`config.mk`:
```
export PLATFORM = ihp-sg13g2
export DESIGN_NAME = dma_prog_regs_flat
export DESIGN_NICKNAME = d
export VERILOG_FILES = /design/src/rtl/dma_pkg.sv /design/src/rtl/dma_prog_regs_if.sv /design/src/rtl/dma_strobe_edge.sv /design/src/rtl/dma_prog_regs.sv /design/src/flat_wrapper.sv
export SDC_FILE = /design/constraint.sdc
export NUM_CORES = 1
export LEC_CHECK = 0
export BUFFER_PORTS_ARGS = -buffer_cell sg13g2_buf_1
export CAP_MARGIN = 15
export CORE_MARGIN = 24
export CORE_UTILIZATION = 55
export CTS_CLUSTER_DIAMETER = 40
export CTS_CLUSTER_SIZE = 6
export DETAILED_ROUTE_END_ITERATION = 7
export PLACE_DENSITY = 0.76
export SLEW_MARGIN = 20
export SYNTH_ARGS = -nofsm -noshare
export SYNTH_HDL_FRONTEND = slang
export SYNTH_HIERARCHICAL = 1
export SYNTH_SLANG_ARGS = --single-unit
```
`constraint.sdc`:
```
create_clock -name CLK -period 8.6 [get_ports CLK]
set_input_delay 1.29 -clock CLK [delete_from_list [all_inputs] [get_ports CLK]]
set_output_delay 1.29 -clock CLK [all_outputs]
set_load 0.01 [all_outputs]
```
`src/rtl/dma_pkg.sv`:
```
// Shared constants and types for the 8237A-style DMA programming block.
package dma_pkg;

   localparam int NCH = 4;
   localparam int AW  = 16;

   localparam logic [3:0] REG_CMD     = 4'h8;
   localparam logic [3:0] REG_REQ     = 4'h9;
   localparam logic [3:0] REG_SMASK   = 4'hA;
   localparam logic [3:0] REG_MODE    = 4'hB;
   localparam logic [3:0] REG_CLRFF   = 4'hC;
   localparam logic [3:0] REG_MCLR    = 4'hD;
   localparam logic [3:0] REG_CLRMASK = 4'hE;
   localparam logic [3:0] REG_ALLMASK = 4'hF;

   // Mode byte bits 7:2, MSB first.
   typedef struct packed {
      logic [1:0] mode;
      logic       dec;
      logic       autoinit;
      logic [1:0] xfer;
   } modeFld_t;

endpackage

```
`src/rtl/dma_prog_regs_if.sv`:
```
// CPU program-cycle bus between the host and the DMA programming block.
interface dma_prog_regs_if;
   logic       CS_N;
   logic       IOR_N;
   logic       IOW_N;
   logic       HLDA;
   logic [3:0] A;
   logic [7:0] DB_in;
   logic [7:0] DB_out;
   logic       DB_oe;

   modport master (output CS_N, IOR_N, IOW_N, HLDA, A, DB_in, input DB_out, DB_oe);
   modport slave  (input CS_N, IOR_N, IOW_N, HLDA, A, DB_in, output DB_out, DB_oe);
endinterface

```
`src/rtl/dma_strobe_edge.sv`:
```
// Samples an active-low CPU strobe on clk, latches the payload while it is low,
// and pulses for one cycle on its trailing edge.
module dma_strobe_edge #(
   parameter int W = 4
) (
   input  logic         clk,
   input  logic         rst,
   input  logic         strobeN,
   input  logic         en,
   input  logic         hold,
   input  logic [W-1:0] din,
   output logic         pulse,
   output logic [W-1:0] held
);

   logic active;

   // hold aborts an in-flight strobe; chip-select loss alone keeps the last latched payload.
   always_ff @(posedge clk or posedge rst) begin
      if (rst) begin
         active <= 1'b0;
         held   <= '0;
      end else if (hold || strobeN) begin
         active <= 1'b0;
      end else if (en) begin
         active <= 1'b1;
         held   <= din;
      end
   end

   assign pulse = active && strobeN && !hold;

endmodule

```
`src/rtl/dma_prog_regs.sv`:
```
// CPU-side register file of the DMA controller: program-cycle decode, byte
// pointer flip-flop, per-channel address/count, mode/command/request/mask/status.
module dma_prog_regs
   import dma_pkg::*;
#(
   parameter int NCH = dma_pkg::NCH,
   parameter int AW  = dma_pkg::AW
) (
   input  logic                    CLK,
   input  logic                    RESET,
   dma_prog_regs_if.slave          cpu,
   input  logic [NCH-1:0]          dreq_sts,
   input  logic [NCH-1:0]          tc_set,
   input  logic                    upd_en,
   input  logic [1:0]              upd_ch,
   input  logic [AW-1:0]           upd_addr,
   input  logic [AW-1:0]           upd_cnt,
   input  logic                    reload,
   output logic [NCH-1:0][AW-1:0]  cur_addr,
   output logic [NCH-1:0][AW-1:0]  cur_cnt,
   output logic [NCH-1:0][5:0]     modeReg,
   output logic [7:0]              commandReg,
   output logic [7:0]              requestReg,
   output logic [7:0]              maskReg,
   output logic [7:0]              statusReg
);

   logic pgm;
   logic wrPulse, rdPulse;
   logic [3:0] wA, rA;
   logic [7:0] wD;
   logic [1:0] wCh;

   logic                   byteFf, nFf;
   logic [7:0]             cmd, nCmd;
   logic [NCH-1:0]         req, nReq;
   logic [NCH-1:0]         msk, nMsk;
   logic [NCH-1:0]         tcf, nTcf;
   modeFld_t [NCH-1:0]     mode, nMode;
   logic [NCH-1:0][AW-1:0] baseA, nBaseA, baseC, nBaseC;
   logic [NCH-1:0][AW-1:0] curA, nCurA, curC, nCurC;
   logic                   mclr;

   assign pgm = !cpu.CS_N && !cpu.HLDA;

   dma_strobe_edge #(.W(12)) uWr (
      .clk(CLK), .rst(RESET), .strobeN(cpu.IOW_N), .en(pgm), .hold(cpu.HLDA),
      .din({cpu.A, cpu.DB_in}), .pulse(wrPulse), .held({wA, wD})
   );

   dma_strobe_edge #(.W(4)) uRd (
      .clk(CLK), .rst(RESET), .strobeN(cpu.IOR_N), .en(pgm), .hold(cpu.HLDA),
      .din(cpu.A), .pulse(rdPulse), .held(rA)
   );

   assign wCh = wA[2:1];

   always_comb begin
      nFf    = byteFf;
      nCmd   = cmd;
      nReq   = req;
      nMsk   = msk;
      nTcf   = tcf;
      nMode  = mode;
      nBaseA = baseA;
      nBaseC = baseC;
      nCurA  = curA;
      nCurC  = curC;
      mclr   = 1'b0;

      if (wrPulse) begin
         if (!wA[3]) begin
            if (!wA[0]) begin
               if (byteFf) begin
                  nBaseA[wCh][15:8] = wD;
                  nCurA[wCh][15:8]  = wD;
               end else begin
                  nBaseA[wCh][7:0] = wD;
                  nCurA[wCh][7:0]  = wD;
               end
            end else begin
               if (byteFf) begin
                  nBaseC[wCh][15:8] = wD;
                  nCurC[wCh][15:8]  = wD;
               end else begin
                  nBaseC[wCh][7:0] = wD;
                  nCurC[wCh][7:0]  = wD;
               end
            end
            nFf = !byteFf;
         end else begin
            case (wA)
               REG_CMD:     nCmd = wD;
               REG_REQ:     nReq[wD[1:0]] = wD[2];
               REG_SMASK:   nMsk[wD[1:0]] = wD[2];
               REG_MODE:    nMode[wD[1:0]] = modeFld_t'(wD[7:2]);
               REG_CLRFF:   nFf = 1'b0;
               REG_MCLR:    mclr = 1'b1;
               REG_CLRMASK: nMsk = '0;
               REG_ALLMASK: nMsk = wD[NCH-1:0];
               default:     ;
            endcase
         end
      end

      if (rdPulse) begin
         if (!rA[3])
            nFf = !nFf;
         else if (rA == REG_CMD)
            nTcf = '0;
      end

      if (reload) begin
         nCurA[upd_ch] = baseA[upd_ch];
         nCurC[upd_ch] = baseC[upd_ch];
      end else if (upd_en) begin
         nCurA[upd_ch] = upd_addr;
         nCurC[upd_ch] = upd_cnt;
      end

      // TC is applied after CPU status/mask/request effects so it wins those collisions.
      for (int c = 0; c < NCH; c++) begin
         if (tc_set[c]) begin
            nTcf[c] = 1'b1;
            nReq[c] = 1'b0;
            if (!mode[c].autoinit)
               nMsk[c] = 1'b1;
         end
      end

      if (mclr) begin
         nFf   = 1'b0;
         nCmd  = '0;
         nReq  = '0;
         nMsk  = '1;
         nTcf  = '0;
         nMode = '0;
      end
   end

   always_ff @(posedge CLK or posedge RESET) begin
      if (RESET) begin
         byteFf <= 1'b0;
         cmd    <= '0;
         req    <= '0;
         msk    <= '1;
         tcf    <= '0;
         mode   <= '0;
         baseA  <= '0;
         baseC  <= '0;
         curA   <= '0;
         curC   <= '0;
      end else begin
         byteFf <= nFf;
         cmd    <= nCmd;
         req    <= nReq;
         msk    <= nMsk;
         tcf    <= nTcf;
         mode   <= nMode;
         baseA  <= nBaseA;
         baseC  <= nBaseC;
         curA   <= nCurA;
         curC   <= nCurC;
      end
   end

   logic [AW-1:0] rdWord;
   logic [7:0]    dbOut;

   assign rdWord = cpu.A[0] ? curC[cpu.A[2:1]] : curA[cpu.A[2:1]];

   always_comb begin
      dbOut = '0;
      if (!cpu.A[3])
         dbOut = byteFf ? rdWord[15:8] : rdWord[7:0];
      else if (cpu.A == REG_CMD)
         dbOut = statusReg;
   end

   assign cpu.DB_out = dbOut;
   assign cpu.DB_oe  = pgm && !cpu.IOR_N;

   assign cur_addr   = curA;
   assign cur_cnt    = curC;
   assign modeReg    = mode;
   assign commandReg = cmd;
   assign requestReg = {{(8-NCH){1'b0}}, req};
   assign maskReg    = {{(8-NCH){1'b0}}, msk};
   assign statusReg  = {dreq_sts, tcf};

endmodule

```
`src/flat_wrapper.sv`:
```
// flat-port wrapper written by rule: the top's interface ports become plain ports
module dma_prog_regs_flat import dma_pkg::*;
#(
   parameter int NCH = dma_pkg::NCH,
   parameter int AW  = dma_pkg::AW
)
  (CLK, RESET, dreq_sts, tc_set, upd_en, upd_ch, upd_addr, upd_cnt, reload, cur_addr, cur_cnt, modeReg, commandReg, requestReg, maskReg, statusReg, cpu_CS_N, cpu_IOR_N, cpu_IOW_N, cpu_HLDA, cpu_A, cpu_DB_in, cpu_DB_out, cpu_DB_oe);
  dma_prog_regs_if cpu_i ();
  input  logic CLK;
  input  logic RESET;
  input  logic [NCH-1:0] dreq_sts;
  input  logic [NCH-1:0] tc_set;
  input  logic upd_en;
  input  logic [1:0] upd_ch;
  input  logic [AW-1:0] upd_addr;
  input  logic [AW-1:0] upd_cnt;
  input  logic reload;
  output logic [NCH-1:0][AW-1:0] cur_addr;
  output logic [NCH-1:0][AW-1:0] cur_cnt;
  output logic [NCH-1:0][5:0] modeReg;
  output logic [7:0] commandReg;
  output logic [7:0] requestReg;
  output logic [7:0] maskReg;
  output logic [7:0] statusReg;
  input wire logic [$bits(cpu_i.CS_N)-1:0] cpu_CS_N;
  input wire logic [$bits(cpu_i.IOR_N)-1:0] cpu_IOR_N;
  input wire logic [$bits(cpu_i.IOW_N)-1:0] cpu_IOW_N;
  input wire logic [$bits(cpu_i.HLDA)-1:0] cpu_HLDA;
  input wire logic [$bits(cpu_i.A)-1:0] cpu_A;
  input wire logic [$bits(cpu_i.DB_in)-1:0] cpu_DB_in;
  output wire logic [$bits(cpu_i.DB_out)-1:0] cpu_DB_out;
  output wire logic [$bits(cpu_i.DB_oe)-1:0] cpu_DB_oe;
  assign cpu_i.CS_N = cpu_CS_N;
  assign cpu_i.IOR_N = cpu_IOR_N;
  assign cpu_i.IOW_N = cpu_IOW_N;
  assign cpu_i.HLDA = cpu_HLDA;
  assign cpu_i.A = cpu_A;
  assign cpu_i.DB_in = cpu_DB_in;
  assign cpu_DB_out = cpu_i.DB_out;
  assign cpu_DB_oe = cpu_i.DB_oe;
  dma_prog_regs #(.NCH(NCH), .AW(AW)) u_core (.CLK(CLK), .RESET(RESET), .cpu(cpu_i), .dreq_sts(dreq_sts), .tc_set(tc_set), .upd_en(upd_en), .upd_ch(upd_ch), .upd_addr(upd_addr), .upd_cnt(upd_cnt), .reload(reload), .cur_addr(cur_addr), .cur_cnt(cur_cnt), .modeReg(modeReg), .commandReg(commandReg), .requestReg(requestReg), .maskReg(maskReg), .statusReg(statusReg));
endmodule
```
==> results.sh, run 1 <==
export IMPL_cp_arrival_ps=3170
export IMPL_cap_violations=0
export IMPL_grt_usage=0.139
export IMPL_setup_viol_count_final=0
export IMPL_postCtsSetupBuffers=0
export IMPL_ys_ff_latch=319
export IMPL_p_leak_nw=1340
export IMPL_hold_path_end="u_core/uRd/active"
export IMPL_powerDensity_nw_per_um2=138
export IMPL_worst_slew_pin_slew_ps=689
export IMPL_synth_area_sq_um=29000
export IMPL_die_area_sq_um=77000
export IMPL_clock_latency_ps=400
export IMPL_cts_root_buf="buf_8"
export IMPL_fmax_ghz=0.224
export IMPL_rsz0062_at_grt="false"
export IMPL_place_area_sq_um=30700
export IMPL_numCtsBuffers=82
export IMPL_worst_r2r_path_depth=8
export IMPL_grt_pass1_vias=14351
export IMPL_fillerInstances=2304
export IMPL_dpl_hpwl_um=64400
export IMPL_cts_hold_fix_buffers=0
export IMPL_gp_congestion=0.606
export IMPL_preCtsSetupSlack_ps=4290
export IMPL_layout_commonest_cell="buf_1"
export IMPL_layout_area_seq_sq_um=15600
export IMPL_n_antenna_cell=0
export IMPL_max_slew_margin=0.725
export IMPL_wl_per_cell_um=39.2
export IMPL_reg2reg_to="u_core/cur_addr[55]"
export IMPL_multi_input_area_sq_um=11000
export IMPL_grt_max_degree=17
export IMPL_antenna_found_initial=0
export IMPL_critPathMaxStageDelay_ps=290
export IMPL_clockBufferDepth=3
export IMPL_syn_inst=1703
export IMPL_die_w_um=278
export IMPL_yosys_warnings=6
export IMPL_ff2ff_setup_slack_ps=6360
export IMPL_grt_ovfl_total=0
export IMPL_final_cell_mix="buf_1 (450), dfrbpq_1 (319), a21oi_1 (268)"
export IMPL_cts_htree_levels=4
export IMPL_initial_utilization=0.557
export IMPL_synth_distinct_cells=34
export IMPL_worstPathRequired_ps=7310
export IMPL_startpoint="cpu_A[1]"
export IMPL_final_area_sq_um=35400
export IMPL_first_pass_iters=5
export IMPL_final_hold_viol_count=0
export IMPL_finalPower_mw=4.88
export IMPL_avgSynthCellArea_sq_um=17.0
export IMPL_syn2layout_area_growth_pct=22.3
export IMPL_path_clk_slew_ps=20
export IMPL_cp_start_kind="primary input"
export IMPL_violations="fanout limit"
export IMPL_drc=0
export IMPL_cp_slowest_cell="buf_1"
export IMPL_cp_end_kind="output port"
export IMPL_hold_depth=2
export IMPL_drv_fanout=1
export IMPL_timing_final_ws_setup_ps=4140
export IMPL_r2r_start="u_core/uWr/active"
export IMPL_io_pins=255
export IMPL_num_vias=15169
export IMPL_core_area_sq_um=52000
export IMPL_numPortBuffers=246
export IMPL_drive_gt1_frac=0.0673
export IMPL_setup_tns_ps=0
export IMPL_cts_tree="done"
export IMPL_peakVddDrop_mv=4.50
export IMPL_grt_pass1_wl_um=120000
export IMPL_synth_ff_type="dfrbpq_1"
export IMPL_via_per_inst=7.09
export IMPL_critPathMostFrequentCell="buf_1"
export IMPL_clkSinkCount=319
export IMPL_clock_skew_ps=10.1
export IMPL_ctsResizeCount=0
export IMPL_status="finished with violations"
export IMPL_tapCellCount=0
export IMPL_min_delay_start="u_core/uRd/active"
export IMPL_finalWirelength_um=83900
export IMPL_period_minus_slack_ps=4460
export IMPL_fp_dieH_um=278
export IMPL_drtIter0Drc=1455
export IMPL_crit_chain="buf_1 > buf_1 > buf_1 > buf_1 > buf_1 > mux4_1 > nor2b_1 > a21oi_1 > o21ai_1 > buf_1"
export IMPL_rows=60
export IMPL_hold_class="reg -> reg"
export IMPL_postRouteAntennaNets=0
export IMPL_fin_crit_sh=0.519
export IMPL_crit_path_max_fanout=8
export IMPL_fin_nets=2156
export IMPL_critical_path_class="in -> out"
export IMPL_synth_seq_area_share=0.539
export IMPL_slew_violations=0
[flip-flops by register name (all words and copies together) (netlist names)]
register / cells
u_core/baseC: 64
u_core/uRd/held: 4
u_core/modeReg: 24
u_core/req: 4
u_core/byteFf: 1
u_core/tcf: 4
u_core/cur_cnt: 64
u_core/msk: 4
u_core/uWr/held: 12
u_core/baseA: 64
u_core/commandReg: 8
u_core/cur_addr: 64
u_core/uWr/active: 1
u_core/uRd/active: 1
[where the power goes]
group          switching (mW)  total, mW  internal (mW)
Sequential              0.103       2.16           2.06
Combinational           0.261      0.413          0.152
Clock                   0.630       2.30           1.67
Total                   0.994       4.88           3.88
[metal layers]
layer / GRT usage / wire length (um) / up-vias
Metal4: 0.0201 / 8070 / 45
Metal2: 0.320 / 36800 / 7253
Metal5: 0.000850 / 514 / -
Metal1: - / - / 6883
Metal3: 0.227 / 38600 / 988
[logic make-up after synthesis]
logic type | after synthesis | synth area share
mux | 70 | 0.0626
other cells | 1 | 0.000250
buf+inv | 296 | 0.0813
flops | 319 | 0.539
xor+xnor | 1 | 0.000501
simple gates | 437 | 0.127
compound gates | 579 | 0.189
[area by class of cell]
cell class	count	share of cell area
inverters	146	0.0228
clock inverters	29	0.00599
clock buffers	101	0.126
flip-flops and latches	319	0.441
tie cells	8	0.00164
multi-input cells	1087	0.310
repair buffers	450	0.0922
[Yosys cell counts (all sizes together), types with 4 or more instances]
master    n  area (sq um)
nand2   186          1390
mux2     43           784
a22oi     9          97.6
inv     146           807
o21ai   262          2380
nand2b  121          1100
nor3      5          59.9
nand4     7          76.2
nor2     67           523
a21oi   268          2430
nand3b    5          63.5
nand3     4          36.3
mux4     27          1030
dfrbpq  319         15600
and3      5          63.5
nor2b    13           118
or2       4          36.3
and2     16           145
buf     150          1550
a221oi   37           537
[worst max path at each step]
stage / slack [ps] / end
after floorplan: 2030 / u_core/baseA[0]
after global placement: 4380 / cpu_DB_out[2]
after detailed placement: 4290 / cpu_DB_out[2]
after CTS: 4230 / cpu_DB_out[1]
after global routing: 4110 / cpu_DB_out[1]
final: 4140 / cpu_DB_out[2]
[critical path: cells and delay by family]
family,cells,cell delay [ps]
AOI/OAI and AO/OA,2,290
buffers and inverters,6,1330
and+or+nand+nor,1,80
muxes,1,190
[stage by stage]
stage               hold WS, ps   util  instances
floorplan                   274      -       1710
CTS                         300  0.681       2140
detailed placement          292  0.591       2010
global route                310  0.681       2140
global placement            284  0.591       2010
finish                      295  0.681       2140
Power figures use the tool's default switching activity.
==> inputs of run 2 (changes only) <==
--- a/config.mk
+++ b/config.mk
@@ -5,14 +5,15 @@
 export SDC_FILE = /design/constraint.sdc
 export NUM_CORES = 1
 export LEC_CHECK = 0
+export ABC_AREA = 1
 export BUFFER_PORTS_ARGS = -buffer_cell sg13g2_buf_1
 export CAP_MARGIN = 15
 export CORE_MARGIN = 24
-export CORE_UTILIZATION = 55
+export CORE_UTILIZATION = 53
 export CTS_CLUSTER_DIAMETER = 40
 export CTS_CLUSTER_SIZE = 6
 export DETAILED_ROUTE_END_ITERATION = 7
-export PLACE_DENSITY = 0.76
+export PLACE_DENSITY = 0.75
 export SLEW_MARGIN = 20
 export SYNTH_ARGS = -nofsm -noshare
 export SYNTH_HDL_FRONTEND = slang
==> constraint.sdc (replaced) <==
create_clock -name CLK -period 3.8 [get_ports CLK]
set_input_delay 0.57 -clock CLK [delete_from_list [all_inputs] [get_ports CLK]]
set_output_delay 0.57 -clock CLK [all_outputs]
set_load 0.01 [all_outputs]
==> run 2 against run 1 <==
  * Setup slack worse by 3100 ps
  * Utilization decreased by 4.4 points
  * Via count grew 31%
  * Highest routed layer unchanged
  * Largest power group unchanged
  * Sequential power is 140% higher
  * First-iteration DRC count increased by 44%
  * The run still ends with fanout limit unresolved
  * Area after synthesis is 18% higher
  * Hold slack got worse by 4.4 ps
  * Global-route usage increased by 0.36 points
  * Cell area is 14% higher
==> results.sh, run 2 <==
export IMPL_slew_violations=0
export IMPL_fin_cells=2942
export IMPL_synth_seq_area_share=0.458
export IMPL_hold_path_end="u_core/modeReg[10]"
export IMPL_drive_gt1_frac=0.0717
export IMPL_clockBufferDepth=3
export IMPL_p_leak_nw=1710
export IMPL_finalPower_mw=11.9
export IMPL_hold_depth=2
export IMPL_place_area_sq_um=35500
export IMPL_grt_pass1_vias=18353
export IMPL_ys_ff_latch=319
export IMPL_worst_r2r_path_depth=13
export IMPL_whs_ps=291
export IMPL_multi_input_area_sq_um=14400
export IMPL_clkSinkCount=319
export IMPL_rsz0062_at_grt="false"
export IMPL_grt_max_degree=17
export IMPL_numPortBuffers=246
export IMPL_timing_final_ws_setup_ps=1020
export IMPL_wl_per_cell_um=34.2
export IMPL_synth_distinct_cells=30
export IMPL_fin_nets=2955
export IMPL_drc=0
export IMPL_final_cell_mix="buf_1 (520), nand2_1 (477), o21ai_1 (464)"
export IMPL_critical_path_class="in -> out"
export IMPL_r2r_start="u_core/uWr/active"
export IMPL_dpl_hpwl_um=79900
export IMPL_gp_congestion=0.615
export IMPL_fin_crit_sh=0.732
export IMPL_cts_hold_fix_buffers=0
export IMPL_layout_commonest_cell="buf_1"
export IMPL_peakVddDrop_mv=5.60
export IMPL_cts_tree="done"
export IMPL_avgSynthCellArea_sq_um=13.8
export IMPL_setup_tns_ps=0
export IMPL_cp_arrival_ps=2210
export IMPL_violations="fanout limit"
export IMPL_cp_start_kind="primary input"
export IMPL_cts_root_buf="buf_8"
export IMPL_drtIter0Drc=2097
export IMPL_final_area_sq_um=40300
export IMPL_powerDensity_nw_per_um2=295
export IMPL_path_clk_slew_ps=20
export IMPL_antenna_found_initial=0
export IMPL_synthMostInstantiatedCell="nand2_1"
export IMPL_die_w_um=302
export IMPL_fp_dieH_um=302
export IMPL_ctsResizeCount=0
export IMPL_die_area_sq_um=91000
export IMPL_syn_inst=2479
export IMPL_tapCellCount=0
export IMPL_synth_ff_type="dfrbpq_1"
export IMPL_preCtsSetupSlack_ps=861
export IMPL_cts_htree_levels=4
export IMPL_worst_slew_pin_slew_ps=657
export IMPL_layout_area_seq_sq_um=15600
export IMPL_reg2reg_to="u_core/cur_cnt[56]"
export IMPL_finalWirelength_um=101000
export IMPL_rows=66
export IMPL_min_delay_start="u_core/modeReg[10]"
export IMPL_cp_end_kind="output port"
export IMPL_numCtsBuffers=86
export IMPL_ff2ff_setup_slack_ps=1170
export IMPL_netlist_top_cells_count="nand2_1 (477), o21ai_1 (464), dfrbpq_1 (319)"
export IMPL_synth_top_cell_by_area="dfrbpq_1"
export IMPL_num_vias=19845
export IMPL_postRouteAntennaNets=0
export IMPL_postCtsSetupBuffers=0
export IMPL_grt_ovfl_total=0
export IMPL_status="finished with violations"
export IMPL_synth_area_sq_um=34100
export IMPL_fillerInstances=3236
export IMPL_crit_path_max_fanout=8
export IMPL_max_slew_margin=0.738
export IMPL_post_synth_main_area_contributors="dfrbpq_1 (46%), o21ai_1 (12%), nand2_1 (10%)"
export IMPL_fmax_ghz=0.359
export IMPL_period_minus_slack_ps=2780
export IMPL_cap_violations=0
export IMPL_yosys_warnings=6
export IMPL_synth_top_area_share=0.458
export IMPL_initial_utilization=0.539
export IMPL_setup_viol_count_final=0
export IMPL_worstPathRequired_ps=3230
export IMPL_final_util=0.637
export IMPL_dp_cells=2805
export IMPL_drv_fanout=1
export IMPL_clock_latency_ps=410
export IMPL_hold_class="reg -> reg"
export IMPL_grt_usage=0.143
export IMPL_n_antenna_cell=0
export IMPL_first_pass_iters=5
export IMPL_final_hold_viol_count=0
export IMPL_grt_pass1_wl_um=146000
export IMPL_clock_skew_ps=8.78
export IMPL_syn2layout_area_growth_pct=18.1
export IMPL_core_area_sq_um=63200
export IMPL_via_per_inst=6.75
export IMPL_io_pins=255
==> run 2: cell types whose count changed after synthesis, sizes merged, moves of 54 or more <==
| cell | change |
|---|---|
| o21ai | +202 |
| nand2b | -74 |
| buf | +54 |
| inv | +127 |
| nand3 | +110 |
| nor2 | +109 |
| nand2 | +309 |
==> run 2: final cells by class <==
type,instances,share of cell area
sequential,319,0.388
inverter,273,0.0401
timing repair buffer,523,0.0943
multi-input combinational,1682,0.357
clock buffer,106,0.114
clock inverter,31,0.00513
tie,8,0.00144
==> run 2: critical path, cell delays in order <==
cell     delay (ps)
buf_1           180
buf_1           180
buf_1           180
buf_1           190
buf_1           200
nand2_1         100
nand3_1          70
nand3_1         100
nand3_1          70
nand3_1         200
nand2_1          70
buf_1           100
==> run 2: how the worst max path moves through the flow <==
stage               startpoint            endpoint  slack [ps]
floorplan                RESET     u_core/baseA[0]         460
global placement      cpu_HLDA  u_core/cur_cnt[59]         960
detailed placement    cpu_HLDA  u_core/cur_cnt[59]         860
CTS                   cpu_A[0]       cpu_DB_out[2]        1050
global route          cpu_A[0]       cpu_DB_out[2]         890
finish                cpu_A[0]       cpu_DB_out[2]        1020
==> run 2: cells by family (layout without fill, tap and decap cells) <==
group                  after synthesis  in the layout  share of synthesized area
AND/OR/NAND/NOR                    910            910                      0.212
AO/OA/AOI/OAI                      768            768                      0.208
buffers and inverters              477            933                      0.120
flip-flops                         319            319                      0.458
multiplexers                         3              3                    0.00160
other                                1              8                   0.000213
XOR/XNOR                             1              1                   0.000426
==> run 2: layer usage <==
metal	track usage	share of wire	routed length [um]
Metal5	0.00106	0.0056	568
Metal4	0.0176	0.10	10500
Metal3	0.231	0.46	46100
Metal2	0.333	0.43	43500
==> run 2: report_power, final <==
part | switching [mW] | internal (mW)
clock | 1.45 | 3.88
sequential | 0.275 | 4.87
combinational | 0.947 | 0.451
total | 2.67 | 9.20
==> inputs of run 3 (changes only) <==
--- a/config.mk
+++ b/config.mk
@@ -5,15 +5,15 @@
 export SDC_FILE = /design/constraint.sdc
 export NUM_CORES = 1
 export LEC_CHECK = 0
-export ABC_AREA = 1
+export ABC_AREA = 0
 export BUFFER_PORTS_ARGS = -buffer_cell sg13g2_buf_1
 export CAP_MARGIN = 15
 export CORE_MARGIN = 24
-export CORE_UTILIZATION = 53
+export CORE_UTILIZATION = 55
 export CTS_CLUSTER_DIAMETER = 40
 export CTS_CLUSTER_SIZE = 6
 export DETAILED_ROUTE_END_ITERATION = 7
-export PLACE_DENSITY = 0.75
+export PLACE_DENSITY = 0.76
 export SLEW_MARGIN = 20
 export SYNTH_ARGS = -nofsm -noshare
 export SYNTH_HDL_FRONTEND = slang
==> constraint.sdc (replaced) <==
create_clock -name CLK -period 2.9 [get_ports CLK]
set_input_delay 0.435 -clock CLK [delete_from_list [all_inputs] [get_ports CLK]]
set_output_delay 0.435 -clock CLK [all_outputs]
set_load 0.01 [all_outputs]
==> run 3 against run 2 <==
  * The run still ends with fanout limit unresolved
  * Routed wire length shrank 19%
  * Clock skew grew 0.91 ps
  * Via count shrank 24%
  * Register-to-register slack lost 340 ps
  * Die area shrank 15%
  * Count of clock-buffer cells in the layout shrank 2
  * First-iteration DRC count shrank 37%
  * Final cell count shrank 27%
  * Combinational power shrank 12%
  * Cell area shrank 12%
  * Hold slack lost 74 ps
==> results.sh, run 3 (synthesized netlist as in run 1, its figures left out) <==
export IMPL_n_antenna_cell=0
export IMPL_worst_r2r_path_depth=8
export IMPL_hold_class="in -> reg"
export IMPL_swShare=0.203
export IMPL_slew_violations=0
export IMPL_hold_path_end="u_core/req[3]"
export IMPL_grt_pass1_wl_um=117000
export IMPL_cp_start_kind="primary input"
export IMPL_clock_skew_ps=9.68
export IMPL_worstPathRequired_ps=2470
export IMPL_fin_cells=2144
export IMPL_antenna_found_initial=0
export IMPL_reg2reg_to="u_core/cur_addr[3]"
export IMPL_wl_per_cell_um=38.1
export IMPL_cap_violations=0
export IMPL_final_hold_viol_count=0
export IMPL_highest_layer="Metal5"
export IMPL_routed_wl_metal3_um=37400
export IMPL_num_vias=15002
export IMPL_peakVddDrop_mv=5.56
export IMPL_pwr_share_clk=0.477
export IMPL_grt_pass1_vias=14187
export IMPL_pwr_share_comb=0.085
export IMPL_layout_commonest_cell="buf_1"
export IMPL_final_area_sq_um=35500
export IMPL_grt_max_degree=17
export IMPL_drtIter0Drc=1326
export IMPL_rows=60
export IMPL_preCtsSetupSlack_ps=504
export IMPL_max_slew_margin=0.797
export IMPL_timing_final_ws_setup_ps=513
export IMPL_clock_latency_ps=400
export IMPL_cts_htree_levels=4
export IMPL_final_cell_mix="buf_1 (443), dfrbpq_1 (319), a21oi_1 (268)"
export IMPL_syn2layout_area_growth_pct=22.7
export IMPL_seqPwrFrac=0.438
export IMPL_fmax_ghz=0.419
export IMPL_setup_tns_ps=0
export IMPL_hold_depth=2
export IMPL_multi_input_area_sq_um=11000
export IMPL_core_area_sq_um=52000
export IMPL_crit_path_max_fanout=8
export IMPL_io_pins=255
export IMPL_fin_nets=2158
export IMPL_p_int_mw=11.6
export IMPL_gp_congestion=0.598
export IMPL_cts_root_buf="buf_8"
export IMPL_route_metal4_wl_um=7210
export IMPL_postRouteAntennaNets=0
export IMPL_grt_ovfl_total=0
export IMPL_die_area_sq_um=77000
export IMPL_setup_viol_count_final=0
export IMPL_layout_area_seq_sq_um=15600
export IMPL_status="finished with violations"
export IMPL_drv_fanout=1
export IMPL_finalWirelength_um=81700
export IMPL_fp_dieH_um=278
export IMPL_postCtsSetupBuffers=0
export IMPL_place_area_sq_um=30800
export IMPL_die_w_um=278
export IMPL_violations="fanout limit"
export IMPL_numPortBuffers=246
export IMPL_p_leak_nw=1330
export IMPL_initial_utilization=0.557
export IMPL_r2r_start="u_core/uWr/active"
export IMPL_clockBufferDepth=3
export IMPL_fillerInstances=2288
export IMPL_min_delay_start="tc_set[3]"
export IMPL_ctsResizeCount=0
export IMPL_dp_cells=2010
export IMPL_tapCellCount=0
export IMPL_dpl_hpwl_um=62400
export IMPL_period_minus_slack_ps=2390
export IMPL_powerDensity_nw_per_um2=409
export IMPL_wl_metal2_um=36900
export IMPL_cp_end_kind="output port"
export IMPL_rsz0062_at_grt="false"
export IMPL_power_switching_mw=2.96
export IMPL_cts_tree="done"
export IMPL_first_pass_iters=5
export IMPL_critical_path_class="in -> out"
export IMPL_numCtsBuffers=84
export IMPL_drive_gt1_frac=0.0723
export IMPL_worst_slew_pin_slew_ps=509
export IMPL_final_util=0.683
export IMPL_clkSinkCount=319
export IMPL_drc=0
export IMPL_grt_usage=0.136
export IMPL_cp_arrival_ps=1950
export IMPL_via_per_inst=7.00
export IMPL_path_clk_slew_ps=20
export IMPL_fin_crit_sh=0.823
export IMPL_cts_hold_fix_buffers=0
export IMPL_ff2ff_setup_slack_ps=830
run 3: power groups by stage:
stage | clock, mW | combinational [mW] | sequential, mW
CTS | 6.92 | 1.23 | 6.36
global placement | 0 | 1.19 | 6.39
global route | 7.13 | 1.34 | 6.40
floorplan | 0 | 0.692 | 6.31
detailed placement | 0 | 1.21 | 6.39
finish | 6.95 | 1.23 | 6.37
run 3: worst max-delay path, cell delays in order:
cell and delay, ps:
buf_1 290, buf_2 250, buf_1 240, mux2_1 220, mux4_1 200, a22oi_1 110, o21ai_1 100, buf_1 110
run 3: through the flow:
step | hold WS, ps | power [mW]
2_1_floorplan | 274 | 7.01
3_3_place_gp | 282 | 7.57
3_5_place_dp | 287 | 7.60
4_1_cts | 179 | 14.5
5_1_grt | 184 | 14.9
6_report | 217 | 14.6
run 3: metal layers:
metal   global-route usage  vias to the layer above
Metal5                   0                        -
Metal4              0.0117                       40
Metal3               0.220                      967
Metal2               0.323                     7102
Metal1                   -                     6893
run 3: worst max path at each step:
stage / endpoint / slack, ps / start / cells after the start
after detailed placement: u_core/cur_addr[3] / 500 / cpu_HLDA / 10
after floorplan: u_core/baseA[0] / 940 / RESET / 1
final: cpu_DB_out[1] / 510 / cpu_A[0] / 8
after global placement: cpu_DB_out[1] / 590 / cpu_A[0] / 8
after CTS: cpu_DB_out[1] / 560 / cpu_A[0] / 8
after global routing: cpu_DB_out[1] / 450 / cpu_A[0] / 8
run 3: area by class of cell:
type | instances | share of cell area
sequential | 319 | 0.440
timing repair buffer | 450 | 0.0927
inverter | 146 | 0.0229
clock buffer | 104 | 0.128
clock inverter | 30 | 0.00623
tie | 8 | 0.00163
multi-input combinational | 1087 | 0.309
